==> config.mk <==
export PLATFORM = ihp-sg13g2
export DESIGN_NAME = smiley_collision_ctrl
export DESIGN_NICKNAME = d
export VERILOG_FILES = /design/src/rtl/smiley_collision_ctrl.sv
export SDC_FILE = /design/constraint.sdc
export NUM_CORES = 1
export LEC_CHECK = 0
export BUFFER_PORTS_ARGS = -buffer_cell sg13g2_buf_2
export CELL_PAD_IN_SITES_DETAIL_PLACEMENT = 1
export CELL_PAD_IN_SITES_GLOBAL_PLACEMENT = 2
export CORE_MARGIN = 24
export CORE_UTILIZATION = 35
export DETAILED_ROUTE_END_ITERATION = 8
export GPL_ROUTABILITY_DRIVEN = 0
export PLACE_DENSITY_LB_ADDON = 0.12
export SETUP_SLACK_MARGIN = 0.05
export SYNTH_ARGS = -nofsm -noshare
export SYNTH_HDL_FRONTEND = slang
export SYNTH_SLANG_ARGS = --single-unit
==> constraint.sdc <==
create_clock -name clk -period 1.7 [get_ports clk]
set_clock_uncertainty 0.1 [all_clocks]
set_input_delay 0.255 -clock clk [delete_from_list [all_inputs] [get_ports clk]]
set_output_delay 0.255 -clock clk [all_outputs]
set_load 0.005 [all_outputs]
==> src/rtl/smiley_collision_ctrl.sv <==
// Classifies smiley overlaps with border walls and obstacles during a frame and,
// at each startOfFrame, drives the motion block's direction, Y-toggle and re-centre controls.
module smiley_collision_ctrl #(
  parameter int BORDER_W       = 4,
  parameter int H_MAX          = 639,
  parameter int V_MAX          = 479,
  parameter int TOGGLE_LEN     = 3,
  parameter int HOLDOFF_FRAMES = 4,
  parameter int STUCK_FRAMES   = 8
) (
  input  logic        clk,
  input  logic        resetN,
  input  logic        startOfFrame,
  input  logic [10:0] pixelX,
  input  logic [10:0] pixelY,
  input  logic        smileyDR,
  input  logic        borderDR,
  input  logic        obstacleDR,
  output logic        X_direction,
  output logic        toggleY,
  output logic        collision,
  output logic [15:0] hitCount
);

  // state   | meaning
  // COLLECT | accumulate sticky hit flags until startOfFrame
  // EVAL    | one clock: classify the closed frame and issue responses
  // RESPOND | hold toggleY high for TOGGLE_LEN clocks
  typedef enum logic [1:0] {COLLECT, EVAL, RESPOND} state_t;

  localparam int HW = $clog2(HOLDOFF_FRAMES + 1);
  localparam int TW = (TOGGLE_LEN > 1) ? $clog2(TOGGLE_LEN) : 1;
  localparam int SW = $clog2(STUCK_FRAMES + 1);
  localparam logic [10:0] LO_LIM    = 11'(BORDER_W);
  localparam logic [10:0] RIGHT_LIM = 11'(H_MAX - BORDER_W);
  localparam logic [10:0] BOT_LIM   = 11'(V_MAX - BORDER_W);

  state_t          state, state_nxt;
  logic            hit_top, hit_bot, hit_left, hit_right, hit_obs;
  logic            hit_top_nxt, hit_bot_nxt, hit_left_nxt, hit_right_nxt, hit_obs_nxt;
  logic [HW-1:0]   h_hold, h_hold_nxt, v_hold, v_hold_nxt;
  logic [SW-1:0]   stuck_cnt, stuck_cnt_nxt;
  logic [TW-1:0]   resp_cnt, resp_cnt_nxt;
  logic [15:0]     hit_count, hit_count_nxt;
  logic            x_dir_nxt, toggle_nxt, collision_nxt;
  logic [1:0]      add;
  logic [16:0]     hit_sum;
  logic            hz, vt, any_border, stuck_trip, wall_hit;

  assign hz         = hit_left | hit_right;
  assign vt         = hit_top | hit_bot;
  assign any_border = hz | vt;
  assign stuck_trip = any_border && (stuck_cnt >= SW'(STUCK_FRAMES - 1));
  assign wall_hit   = smileyDR && borderDR;
  assign hitCount   = hit_count;

  always_comb begin
    state_nxt     = state;
    hit_top_nxt   = hit_top;
    hit_bot_nxt   = hit_bot;
    hit_left_nxt  = hit_left;
    hit_right_nxt = hit_right;
    hit_obs_nxt   = hit_obs;
    h_hold_nxt    = h_hold;
    v_hold_nxt    = v_hold;
    stuck_cnt_nxt = stuck_cnt;
    resp_cnt_nxt  = resp_cnt;
    x_dir_nxt     = X_direction;
    toggle_nxt    = toggleY;
    collision_nxt = 1'b0;
    add           = 2'd0;

    case (state)
      COLLECT: begin
        if (wall_hit && (pixelY <= LO_LIM))    hit_top_nxt   = 1'b1;
        if (wall_hit && (pixelY >= BOT_LIM))   hit_bot_nxt   = 1'b1;
        if (wall_hit && (pixelX <= LO_LIM))    hit_left_nxt  = 1'b1;
        if (wall_hit && (pixelX >= RIGHT_LIM)) hit_right_nxt = 1'b1;
        if (smileyDR && obstacleDR)            hit_obs_nxt   = 1'b1;
        if (startOfFrame) state_nxt = EVAL;
      end
      EVAL: begin
        state_nxt     = COLLECT;
        hit_top_nxt   = 1'b0;
        hit_bot_nxt   = 1'b0;
        hit_left_nxt  = 1'b0;
        hit_right_nxt = 1'b0;
        hit_obs_nxt   = 1'b0;
        if (hit_obs || stuck_trip) begin
          // re-centre overrides any wall response and restarts all hold-offs
          collision_nxt = 1'b1;
          h_hold_nxt    = '0;
          v_hold_nxt    = '0;
          stuck_cnt_nxt = '0;
          add           = 2'd1;
        end else begin
          if (hz && (h_hold == '0)) begin
            x_dir_nxt  = ~X_direction;
            h_hold_nxt = HW'(HOLDOFF_FRAMES);
            add        = add + 2'd1;
          end else if (h_hold != '0) begin
            h_hold_nxt = h_hold - HW'(1);
          end
          if (vt && (v_hold == '0)) begin
            v_hold_nxt   = HW'(HOLDOFF_FRAMES);
            add          = add + 2'd1;
            toggle_nxt   = 1'b1;
            resp_cnt_nxt = TW'(TOGGLE_LEN - 1);
            state_nxt    = RESPOND;
          end else if (v_hold != '0) begin
            v_hold_nxt = v_hold - HW'(1);
          end
          stuck_cnt_nxt = any_border ? stuck_cnt + SW'(1) : '0;
        end
      end
      RESPOND: begin
        if (resp_cnt == '0) begin
          toggle_nxt = 1'b0;
          state_nxt  = COLLECT;
        end else begin
          resp_cnt_nxt = resp_cnt - TW'(1);
        end
      end
      default: state_nxt = COLLECT;
    endcase

    hit_sum       = {1'b0, hit_count} + 17'(add);
    hit_count_nxt = hit_sum[16] ? 16'hFFFF : hit_sum[15:0];
  end

  always_ff @(posedge clk) begin
    if (resetN) begin
      state       <= COLLECT;
      hit_top     <= 1'b0;
      hit_bot     <= 1'b0;
      hit_left    <= 1'b0;
      hit_right   <= 1'b0;
      hit_obs     <= 1'b0;
      h_hold      <= '0;
      v_hold      <= '0;
      stuck_cnt   <= '0;
      resp_cnt    <= '0;
      hit_count   <= '0;
      X_direction <= 1'b1;
      toggleY     <= 1'b0;
      collision   <= 1'b0;
    end else begin
      state       <= state_nxt;
      hit_top     <= hit_top_nxt;
      hit_bot     <= hit_bot_nxt;
      hit_left    <= hit_left_nxt;
      hit_right   <= hit_right_nxt;
      hit_obs     <= hit_obs_nxt;
      h_hold      <= h_hold_nxt;
      v_hold      <= v_hold_nxt;
      stuck_cnt   <= stuck_cnt_nxt;
      resp_cnt    <= resp_cnt_nxt;
      hit_count   <= hit_count_nxt;
      X_direction <= x_dir_nxt;
      toggleY     <= toggle_nxt;
      collision   <= collision_nxt;
    end
  end

endmodule

== Word level (Yosys, flattened, before mapping) ==
Cells that the tools add are included.

* Add/sub/neg operators: 6
* $lt $le $gt $ge: 5
* Eq/ne operators: 12
* Multiplexer cells: 39
* Bitwise operators: 6
* Reductions and logical operators: 32

{| class="wikitable"
|+ Operator list
! operator !! count
|-
| $mux 2 || 12
|-
| $le 11x3->1 const B || 2
|-
| $ne 2x2->1 const B || 10
|-
| $mux 3 || 6
|-
| $add 16x2->17 || 1
|-
| $mux 16 || 1
|-
| $reduce_and 2->1 || 8
|-
| $pmux 1 s2 || 6
|-
| $reduce_bool 3->1 || 4
|-
| $ge 11x10->1 const B || 1
|-
| $ge 11x9->1 const B || 1
|-
| $mux 1 || 10
|-
| $logic_and 1x1->1 || 9
|-
| $mux 4 || 2
|-
| $reduce_and 4->1 || 2
|-
| $logic_not 3->1 || 2
|-
| $pmux 2 s3 || 1
|-
| $sub 3x1->3 const B || 2
|-
| $add 4x1->4 const B || 1
|-
| $ge 4x3->1 const B || 1
|-
| $logic_not 2->1 || 2
|-
| $pmux 2 s2 || 1
|-
| $reduce_bool 2->1 || 2
|-
| $not 1->1 || 3
|-
| other kinds (8) || 10
|}

* Register bits after elaboration: 38
* Input port bits: 28

== Depth between registers and ports, before layout ==
Gate-level depths: netlist (run 1).

* Depth in word-level cells: 12
* Mapped depth: 8

== Worst setup path after synthesis (run 1) ==
OpenSTA, ideal clock, no wires.

* Path kind: reg-to-reg
* Start: register hit_top
* End: register hit_count[14], in the netlist hitCount[14]
* Arrival: 1.155 ns
* Path slack: 0.307 ns
* Cell stages (with the launch flop): 8
* Clock period less this slack: 1.393 ns
* Cells stage by stage: dfrbpq_1 > or4_1 > a21o_1 > or3_2 > a21o_2 > buf_8 > buf_8 > a221oi_1

* Word-level cells in the longest chain between the ends: 8
* Elaborated cells between the ends (all ways): 10
* Classes of those cells: add/sub: 1; mux: 4; bitwise: 2; reduce/logical: 3

{| class="wikitable"
|+ RTL lines
! item !! line !! text
|-
| from (decl) || 39 || <nowiki>logic hit_top, hit_bot, hit_left, hit_right, hit_obs;</nowiki>
|-
| from (signal assigned) || 149 || <nowiki>hit_top <= hit_top_nxt;</nowiki>
|-
| $or 1x1->1 (*) || 51 || <nowiki>assign vt = hit_top | hit_bot;</nowiki>
|-
| $or 1x1->1 || 52 || <nowiki>assign any_border = hz | vt;</nowiki>
|-
| $logic_and 1x1->1 || 53 || <nowiki>assign stuck_trip = any_border && (stuck_cnt >= SW'(STUCK_FRAMES - 1));</nowiki>
|-
| $logic_or 1x1->1 || 89 || <nowiki>if (hit_obs || stuck_trip) begin</nowiki>
|-
| $mux 2 (*) || 89 ||
|-
| $mux 2 (*) || 73 || <nowiki>case (state)</nowiki>
|-
| $add 16x2->17 (*) || 127 || <nowiki>hit_sum = {1'b0, hit_count} + 17'(add);</nowiki>
|-
| $mux 16 (*) || 128 || <nowiki>hit_count_nxt = hit_sum[16] ? 16'hFFFF : hit_sum[15:0];</nowiki>
|-
| to (signal assigned) || 158 || <nowiki>hit_count <= hit_count_nxt;</nowiki>
|-
| to (decl) || 44 || <nowiki>logic [15:0] hit_count, hit_count_nxt;</nowiki>
|}

Mark *: on every way between the ends. The rest lies on a longest branch, timed or not.
A chain may end at the register's enable or synchronous reset.

== Worst setup path in the final report (run 1) ==
* Start: register hit_bot
* End: register hit_count[4], in the netlist hitCount[4]

* Word-level cells in the longest chain between the ends: 8
* Elaborated cells between the ends (all ways): 10
* Classes of those cells: add/sub: 1; mux: 4; bitwise: 2; reduce/logical: 3

{| class="wikitable"
|+ RTL lines
! item !! line !! text
|-
| from (decl) || 39 ||
|-
| from (signal assigned) || 150 || <nowiki>hit_bot <= hit_bot_nxt;</nowiki>
|-
| $or 1x1->1 (*) || 51 ||
|-
| $or 1x1->1 || 52 ||
|-
| $logic_and 1x1->1 || 53 ||
|-
| $logic_or 1x1->1 || 89 ||
|-
| $mux 2 (*) || 89 ||
|-
| $mux 2 (*) || 73 ||
|-
| $add 16x2->17 (*) || 127 ||
|-
| $mux 16 (*) || 128 ||
|}

Marked as above.

==> results_dict.tcl, run 1 <==
set metrics [dict create \
    drt-metal2-wl_um 3959 \
    antenna_cells 0 \
    rsz0062_at_grt "false" \
    synth_area_mm2 0.003698 \
    min_path_type "primary input to flop" \
    cts_tree "built" \
    peakVddDrop_uv 2901 \
    p_per_area_mw_per_mm2 375.5 \
    cpMostUsedCell "a21o_2" \
    cp_top_family "compound AO/OA/AOI/OAI gates" \
    seq_power_share_pct 70.4 \
    dieArea_mm2 0.02274 \
    die_x_um 150.8 \
    n_tap_cell 0 \
    ios 47 \
    gr-usage-all-layers_pct 4.751 \
    design.core.area_mm2 0.01010 \
    viasPerCell 5.556 \
    drv_cap 0 \
    wl_um 7579 \
    min_period_over_period_pct 90.49 \
    first_pass_iters 4 \
    maxSlewHeadroom_pct 87.04 \
    yosys-top-cells-count "dfrbpq_1, a21oi_1, nor2_1" \
    wl_metal4_um 31 \
    critical_path_class "flop to flop" \
    synth_most_common_cell "dfrbpq_1" \
    finalCriticalPeriod_ns 1.538 \
    yosysWarnings 1 \
    vias 1850 \
    post-place-ws_ns 0.1655 \
    drive_gt1_share_pct 19.22 \
    slew_viol_final 0 \
    ctsHoldBuffers 0 \
    cts_max_level 3 \
    tightest_slew_ns 0.3249 \
    insertion_delay_ns 0.23 \
    setup_ws_ns 0.1616 \
    clock_power_share_pct 23.8 \
    grt_first_pass_wirelength_um 12000 \
    detailed_place_hpwl_um 6129 \
    rows 26 \
    grt_max_degree 9 \
    root_buffer "buf_4" \
    synth.avg_cell_area_um2 16.01 \
    final_nets 360 \
    wl_metal3_um 3588 \
    yosysSeqAreaShare_pct 49.02 \
    io_buffers 46 \
    yosys.area.top_type "dfrbpq_1" \
    placed_cells 320 \
    tns_ns 0 \
    critical_path_arrival_ns 1.53 \
    combPwrFrac_pct 5.8 \
    setup_viol_count_final 0 \
    whs_ns 0.07726 \
    drt_iter0_markers 95 \
    critPathBufInv 1 \
    ff2ff_setup_slack_ns 0.16 \
    antenna_found_initial 0 \
    internal-power_mw 1.430 \
    finalNonFillerCells 333 \
    required_ns 1.70 \
    grt_pass1_vias 2024 \
    fanout_violations 0 \
    ant_nets 0 \
    crit_fanout 7 \
    clock_path_buffers 2 \
    ys_seq_elements 37 \
    placed_area_mm2 0.004358 \
    synth_top_cells_by_area "dfrbpq_1, a21oi_1, nor3_1, nor2_1, nand3_1" \
    synthCells 231 \
    critPathLaunchType "flop" \
    ys_types 31 \
    postLayoutCellArea_mm2 0.004521 \
    crit_chain "or4_1 > a21o_2 > or3_2 > a21o_2 > buf_1 > a221oi_1" \
    max_stage_delay_ns 0.26 \
    leakagePower_nw 333.0 \
    drc 0 \
    swShare_pct 15.78 \
    cts_buffers 9 \
    die_h_um 150.8 \
    synth.top_cell.area_share_pct 49.02 \
    cp-end-kind "flop" \
    wl_per_cell_um 22.76 \
    clock-sinks 37 \
    syn_to_final_growth_pct 22.28 \
    fmax_ghz 0.6500 \
    hold_viol 0 \
    power.switching_uw 267.9 \
    synthFlopType "dfrbpq_1" \
    grt.overflow.total 0 \
    slowest_stage "or4_1" \
    start_util_pct 36.63 \
    status "finished, final reports clean" \
    clk_pin_slew_ns 0.04 \
]
area by class of cell:
type	instances	area, um^2
clock buffer	9	130.6
tie	37	268.5
fill	734	5574
sequential	37	1813
multi-input combinational	171	1673
timing repair buffer	63	549.8
clock inverter	3	16.33
inverter	13	70.76
power by group through the flow:
stage               logic (mW)  registers, mW  clock network [mW]
floorplan               0.0548           1.21                   0
global placement        0.0966           1.21                   0
detailed placement      0.0975           1.21                   0
CTS                     0.0979           1.19               0.423
global route             0.113           1.19               0.456
finish                  0.0990           1.20               0.404
metal layers:
metal / up-vias / GRT usage, % / part of all wire [%]
Metal3: 8 / 7.958 / 47
Metal2: 819 / 11.43 / 52
Metal5: - / 0 / 0
Metal4: 0 / 0 / 0.41
Metal1: 1023 / - / -
timing repair:
action | 4_1_cts | 5_1_grt
setup buffers | 0 | 1
endpoints found under the setup margin | 0 | 4
endpoints found under the hold margin | 0 | 0
gates resized for setup | 0 | 3
state kept, by name (all words and copies together), names as in the netlist:
register / cells
hit_bot: 1
resp_cnt: 2
toggleY: 1
hitCount: 16
hit_obs: 1
v_hold: 3
state: 2
collision: 1
stuck_cnt: 3
hit_top: 1
hit_right: 1
h_hold: 3
X_direction: 1
hit_left: 1
kinds of logic after synthesis:
logic type / count (synthesis) / synth area share (%)
AO/OA/AOI/OAI: 54 / 15.01
buffers and inverters: 22 / 5.594
AND/OR/NAND/NOR: 112 / 28.21
XOR/XNOR: 5 / 1.963
flip-flops: 37 / 49.02
other: 1 / 0.1963
worst paths after layout:
path / from / to / cells past startpoint
max: hit_bot$_SDFFE_PP0P_ / hitCount[4]$_SDFF_PP0_ / 6
min: startOfFrame / state[0]$_SDFFE_PP0P_ / 3
max reg2reg: hit_bot$_SDFFE_PP0P_ / hitCount[4]$_SDFF_PP0_ / 6
min reg2reg: stuck_cnt[2]$_SDFFE_PP0P_ / stuck_cnt[2]$_SDFFE_PP0P_ / 2
worst register-to-register path, stage delays in order, from the launching register on:
cell and delay [ns]:
dfrbpq_1 0.20, or4_1 0.26, a21o_2 0.18, or3_2 0.19, a21o_2 0.18, buf_1 0.15
a221oi_1 0.15
placed cells by master (no fill, tap or decap):
master,n
buf_2,47
dfrbpq_1,37
tiehi,37
a21oi_1,30
nor2_1,21
nor3_1,19
inv_1,16
buf_1,15
nand2_1,14
nand3_1,13
o21ai_1,11
buf_4,10
nor4_1,9
a221oi_1,8
nand2b_1,6
nor2b_1,5
and2_1,5
nand4_1,5
or2_1,4
and4_1,3
xnor2_1,3
a21o_1,2
nor4_2,2
and3_1,2
a21o_2,2
xor2_1,2
or4_1,1
or3_2,1
a21oi_2,1
nor2_2,1
nand3b_1,1
per-stage QoR:
stage | util [%] | power (mW)
final | 44.79 | 1.698
after global routing | 44.79 | 1.764
after CTS | 44.63 | 1.716
after detailed placement | 43.17 | 1.307
after global placement | 43.17 | 1.306
after floorplan | - | 1.262
No activity file was read; power rests on OpenSTA's default activity.
==> run 2, diff against run 1 <==
Settings changed: CORE_UTILIZATION 35 to 39, CTS_BUF_LIST set to sg13g2_buf_8.
Clock period 1.7 ns to 1.99 ns, I/O delays scaled along.
==> run 2 against run 1 <==
Against the previous run:
- worst setup slack gained 0.17 ns
- maximum frequency shrank 7.0%
- global-route usage grew 0.52 points
- power shrank 3.1%
- combinational power shrank 17%
- cell area grew 0.60%
- register-to-register slack gained 0.17 ns
- via count grew 0.59%
- clock power grew 33%
- cell count shrank 1.8%
- die area shrank 7.1%
- largest cell class unchanged
- highest routed layer unchanged
==> results_dict.tcl, run 2 (same netlist as run 1, synthesis figures left out) <==
set metrics [dict create \
    required_ns 1.92 \
    crit_chain "or4_1 > a21oi_2 > and4_1 > a21o_2 > buf_1 > nand4_1 > a221oi_1" \
    fillCellCount 675 \
    finalCriticalPeriod_ns 1.654 \
    hold_depth 3 \
    slew_viol_final 0 \
    critical_path_arrival_ns 1.59 \
    grt_pass1_vias 1995 \
    min_path_type "primary input to flop" \
    final_nets 354 \
    cp_top_family "simple AND/OR/NAND/NOR gates" \
    drt_iter0_markers 118 \
    crit_fanout 8 \
    io_buffers 46 \
    start_util_pct 40.36 \
    die_h_um 145.4 \
    ant_nets 0 \
    detailed_place_hpwl_um 6445 \
    p_per_area_mw_per_mm2 361.7 \
    cp-end-kind "flop" \
    fanout_violations 0 \
    final_common_cell "buf_2" \
    first_pass_iters 4 \
    leakagePower_nw 269.9 \
    layout_common_cells "buf_2, dfrbpq_1, tiehi" \
    regArea_mm2 0.001813 \
    cts_max_level 3 \
    maxSlewHeadroom_pct 83.74 \
    power_mw 1.645 \
    clk_pin_slew_ns 0.03 \
    drt-metal2-wl_um 4495 \
    rows 25 \
    insertion_delay_ns 0.17 \
    viasPerCell 5.691 \
    tightest_slew_ns 0.4077 \
    min_period_over_period_pct 83.13 \
    n_tap_cell 0 \
    critPathLaunchType "flop" \
    wl_metal4_um 54 \
    grt.overflow.total 0 \
    max_stage_delay_ns 0.26 \
    tns_ns 0 \
    syn_to_final_growth_pct 23.01 \
    whs_ns 0.1842 \
    grt_first_pass_wirelength_um 12610 \
    vias 1861 \
    ctsHoldBuffers 0 \
    clock_path_buffers 2 \
    ios 47 \
    wl_per_cell_um 24.46 \
    antenna_found_initial 0 \
    peakVddDrop_uv 2880 \
    wl_um 8000 \
    cts_resized 0 \
    critPathBufInv 1 \
    rsz0062_at_grt "false" \
    root_buffer "buf_8" \
    reg2regPathDepth 7 \
    cts_tree "built" \
    cts_setup_buffers 0 \
    clock-sinks 37 \
    design.core.area_mm2 0.009163 \
    die_x_um 145.4 \
    grt_max_degree 9 \
    largest_reg_flops 16 \
    drv_cap 0 \
    status "finished, final reports clean" \
    fmax_ghz 0.6045 \
    crit_cells 7 \
    slowest_stage "or4_1" \
    multi_input_area_mm2 0.001671 \
    cts_buffers 9 \
    drc 0 \
    antenna_cells 0 \
    setup_viol_count_final 0 \
    dieArea_mm2 0.02113 \
    hold_viol 0 \
    wl_metal3_um 3449 \
    drive_gt1_share_pct 18.65 \
    gr-usage-all-layers_pct 5.275 \
    critical_path_class "flop to flop" \
]
==> run 2: changes by cell type in the layout (fill, tap and decap cells not counted) <==
cell,previous run,this run
buf_4,10,0
buf_8,0,9
buf_1,15,11
a21o_2,2,1
buf_2,47,46
a21o_1,2,3
==> run 2: worst register-to-register path, stage delays in order (launching register included) <==
cell and delay [ns]:
dfrbpq_1 0.19, or4_1 0.26, a21oi_2 0.18, and4_1 0.21
a21o_2 0.12, buf_1 0.17, nand4_1 0.14, a221oi_1 0.16
==> run 2: power breakdown <==
group	switching [mW]	internal (mW)
sequential	0.00643	1.02
clock	0.202	0.336
combinational	0.0479	0.0346
total	0.256	1.39
==> run 2: final cells by class <==
| cell class | count | area share (%) |
|---|---|---|
| clock buffer | 9 | 4.667 |
| clock inverter | 3 | 0.3590 |
| inverter | 13 | 1.556 |
| multi-input combinational | 171 | 36.74 |
| sequential | 37 | 39.85 |
| tie | 37 | 5.903 |
| timing repair buffer | 57 | 10.93 |
==> run 2: final timing paths <==
check / from / end / slack, ns
worst max register to register: hit_top$_SDFFE_PP0P_ / hitCount[7]$_SDFF_PP0_ / 0.34
worst min-delay path: startOfFrame / state[0]$_SDFFE_PP0P_ / 0.18
worst min register to register: stuck_cnt[2]$_SDFFE_PP0P_ / stuck_cnt[2]$_SDFFE_PP0P_ / 0.19
worst max-delay path: hit_top$_SDFFE_PP0P_ / hitCount[7]$_SDFF_PP0_ / 0.34
==> run 2: per-stage QoR <==
stage | cell area, um^2 | util, % | setup slack [ns] | std cells
floorplan | 3959 | - | 0.5971 | 267
global placement | 4320 | 47.15 | 0.4178 | 315
detailed placement | 4320 | 47.15 | 0.3368 | 315
CTS | 4549 | 49.64 | 0.3271 | 327
global route | 4549 | 49.64 | 0.2093 | 327
finish | 4549 | 49.64 | 0.3358 | 327
==> run 2: layer usage <==
| metal | global-route usage [%] | part of all wire (%) | vias to the layer above |
|---|---|---|---|
| Metal1 | - | - | 1016 |
| Metal2 | 13.83 | 56 | 833 |
| Metal3 | 7.955 | 43 | 12 |
| Metal4 | 0 | 0.68 | 0 |
| Metal5 | 0 | 0 | - |
==> run 3, diff against run 2 <==
Settings changed: CORE_UTILIZATION 39 to 33.
Clock period 1.99 ns to 1.4 ns, I/O delays scaled along.
==> run 3 against run 2 <==
Against the previous run:
- the flow now finishes with violations (setup timing)
- sequential power is 42% higher
- register-to-register slack worse by 0.39 ns
- non-clock buffer count is 35 higher
- sequential share of layout area is 3.4 points lower
- worst setup slack worse by 0.39 ns
- first-iteration DRC count is 0.85% higher
- maximum frequency is 14% higher
- via count is 6.7% higher
- cell count is 11% higher
- power is 45% higher
- cell area is 9.4% higher
- clock-buffer cell count stayed put
- largest cell class unchanged
==> results_dict.tcl, run 3 (same netlist as run 1, synthesis figures left out) <==
set metrics [dict create \
    cp_top_family "simple AND/OR/NAND/NOR gates" \
    grt_first_pass_wirelength_um 13490 \
    combPwrFrac_pct 6.0 \
    drv_cap 0 \
    antenna_cells 0 \
    worstHoldStart "startOfFrame" \
    wl_um 8523 \
    critical_path_class "flop to flop" \
    final_common_cell "buf_2" \
    cp-end-kind "flop" \
    min_path_type "primary input to flop" \
    p_per_area_mw_per_mm2 478.0 \
    setup_viol_count_final 11 \
    cts_tree "built" \
    power.switching_uw 388.7 \
    wl_metal3_um 3818 \
    grt_max_degree 9 \
    maxSlewHeadroom_pct 92.16 \
    ant_nets 0 \
    gr-usage-all-layers_pct 5.067 \
    die_h_um 153.9 \
    drt_iter0_markers 119 \
    slowest_stage "or4_1" \
    vias 1985 \
    ctsHoldBuffers 0 \
    hold_viol 0 \
    antenna_found_initial 0 \
    n_tap_cell 0 \
    fillCellCount 789 \
    critPathBufInv 2 \
    clock_path_buffers 2 \
    clk_pin_slew_ns 0.03 \
    drt-metal2-wl_um 4662 \
    peakVddDrop_uv 6508 \
    wl_per_cell_um 23.54 \
    violations "setup timing" \
    die_x_um 153.9 \
    dieArea_mm2 0.02367 \
    clock_power_share_pct 32.9 \
    layout_common_cells "buf_2, tiehi, dfrbpq_1" \
    wl_metal4_um 43 \
    start_util_pct 34.31 \
    ios 47 \
    drive_gt1_share_pct 23.76 \
    min_period_over_period_pct 103.9 \
    first_pass_iters 4 \
    finalCriticalPeriod_ns 1.455 \
    power_mw 2.378 \
    internal-power_mw 1.989 \
    grt_pass1_vias 2222 \
    post-place-ws_ns -0.04413 \
    crit_chain "or4_1 > a21o_1 > or3_2 > a21o_2 > buf_8 > buf_2 > and4_1 > nor3_1" \
    fmax_ghz 0.6873 \
    max_stage_delay_ns 0.23 \
    design.core.area_mm2 0.01078 \
    slew_viol_final 0 \
    r2r_end "hitCount[12]$_SDFF_PP0_" \
    r2r_start "hit_bot$_SDFFE_PP0P_" \
    post-route-util_pct 46.16 \
    cts_buffers 9 \
    detailed_place_hpwl_um 6466 \
    grt.overflow.total 0 \
    root_buffer "buf_8" \
    ff2ff_setup_slack_ns -0.06 \
    holdPathEnd "state[0]$_SDFFE_PP0P_" \
    syn_to_final_growth_pct 34.54 \
    reg2regPathDepth 8 \
    final_nets 389 \
    required_ns 1.34 \
    insertion_delay_ns 0.18 \
    swShare_pct 16.34 \
    rsz0062_at_grt "true" \
    setup_ws_ns -0.05506 \
    tightest_slew_ns 0.1966 \
    rows 27 \
    cts_max_level 3 \
    hold_depth 3 \
    seq_power_share_pct 61.1 \
    critical_path_arrival_ns 1.40 \
    leakagePower_nw 352.1 \
    clock-sinks 37 \
    viasPerCell 5.483 \
    fanout_violations 0 \
    crit_fanout 5 \
    io_buffers 46 \
    critPathLaunchType "flop" \
    postLayoutCellArea_mm2 0.004975 \
    whs_ns 0.09960 \
    largest_reg_flops 16 \
    drc 0 \
    status "finished with violations" \
    placed_area_mm2 0.004531 \
]
## run 3: layout make-up
type,instances,area (um^2),share of cell area (%)
clock buffers,9,212.3,4.267
flip-flops and latches,37,1814,36.47
clock inverters,3,16.33,0.3282
inverters,13,70.76,1.422
multi-input cells,171,1729,34.76
repair buffers,92,863.7,17.36
tie cells,37,268.5,5.398
## run 3: what timing repair did
item                                    4_1_cts  5_1_grt
endpoints found under the hold margin         0        0
resized for setup                             6       17
endpoints found under the setup margin       16       23
setup buffers                                 5        6
pin swaps                                     6       14
## run 3: routing by layer
layer / GRT usage [%] / vias to the layer above / share of wire, %
Metal1: - / 1088 / -
Metal2: 12.42 / 887 / 55
Metal4: 0 / 0 / 0.50
Metal3: 8.301 / 10 / 45
Metal5: 0 / - / 0
## run 3: per-stage QoR
step,cells,setup TNS (ns)
2_1_floorplan,267,0
3_5_place_dp,340,-0.3101
5_1_grt,362,-1.709
3_3_place_gp,340,-0.03689
4_1_cts,357,-0.1313
6_report,362,-0.2557
## run 3: how the worst max path moves through the flow
stage | start | depth (start not counted) | endpoint | slack [ns]
after CTS | hit_top$_SDFFE_PP0P_ | 7 | hitCount[11]$_SDFF_PP0_ | -0.03
after floorplan | hit_bot$_SDFFE_PP0P_ | 8 | hitCount[11]$_SDFF_PP0_ | 0.009
final | hit_bot$_SDFFE_PP0P_ | 8 | hitCount[12]$_SDFF_PP0_ | -0.06
after detailed placement | hit_bot$_SDFFE_PP0P_ | 8 | hitCount[4]$_SDFF_PP0_ | -0.04
after global placement | hit_bot$_SDFFE_PP0P_ | 6 | hitCount[14]$_SDFFE_PP0P_ | -0.02
after global routing | hit_bot$_SDFFE_PP0P_ | 9 | hitCount[4]$_SDFF_PP0_ | -0.15
## run 3: worst reg2reg max path, stage by stage (launching register included)
cell,delay [ns]
dfrbpq_1,0.17
or4_1,0.23
a21o_1,0.13
or3_2,0.17
a21o_2,0.18
buf_8,0.09
buf_2,0.10
and4_1,0.09
nor3_1,0.07
## run 3: power groups by stage
stage	sequential, mW	combinational, mW	clock [mW]
after global routing	1.45	0.162	0.858
after global placement	1.47	0.130	0
after floorplan	1.47	0.0667	0
final	1.45	0.143	0.782
after detailed placement	1.47	0.131	0
after CTS	1.45	0.135	0.802
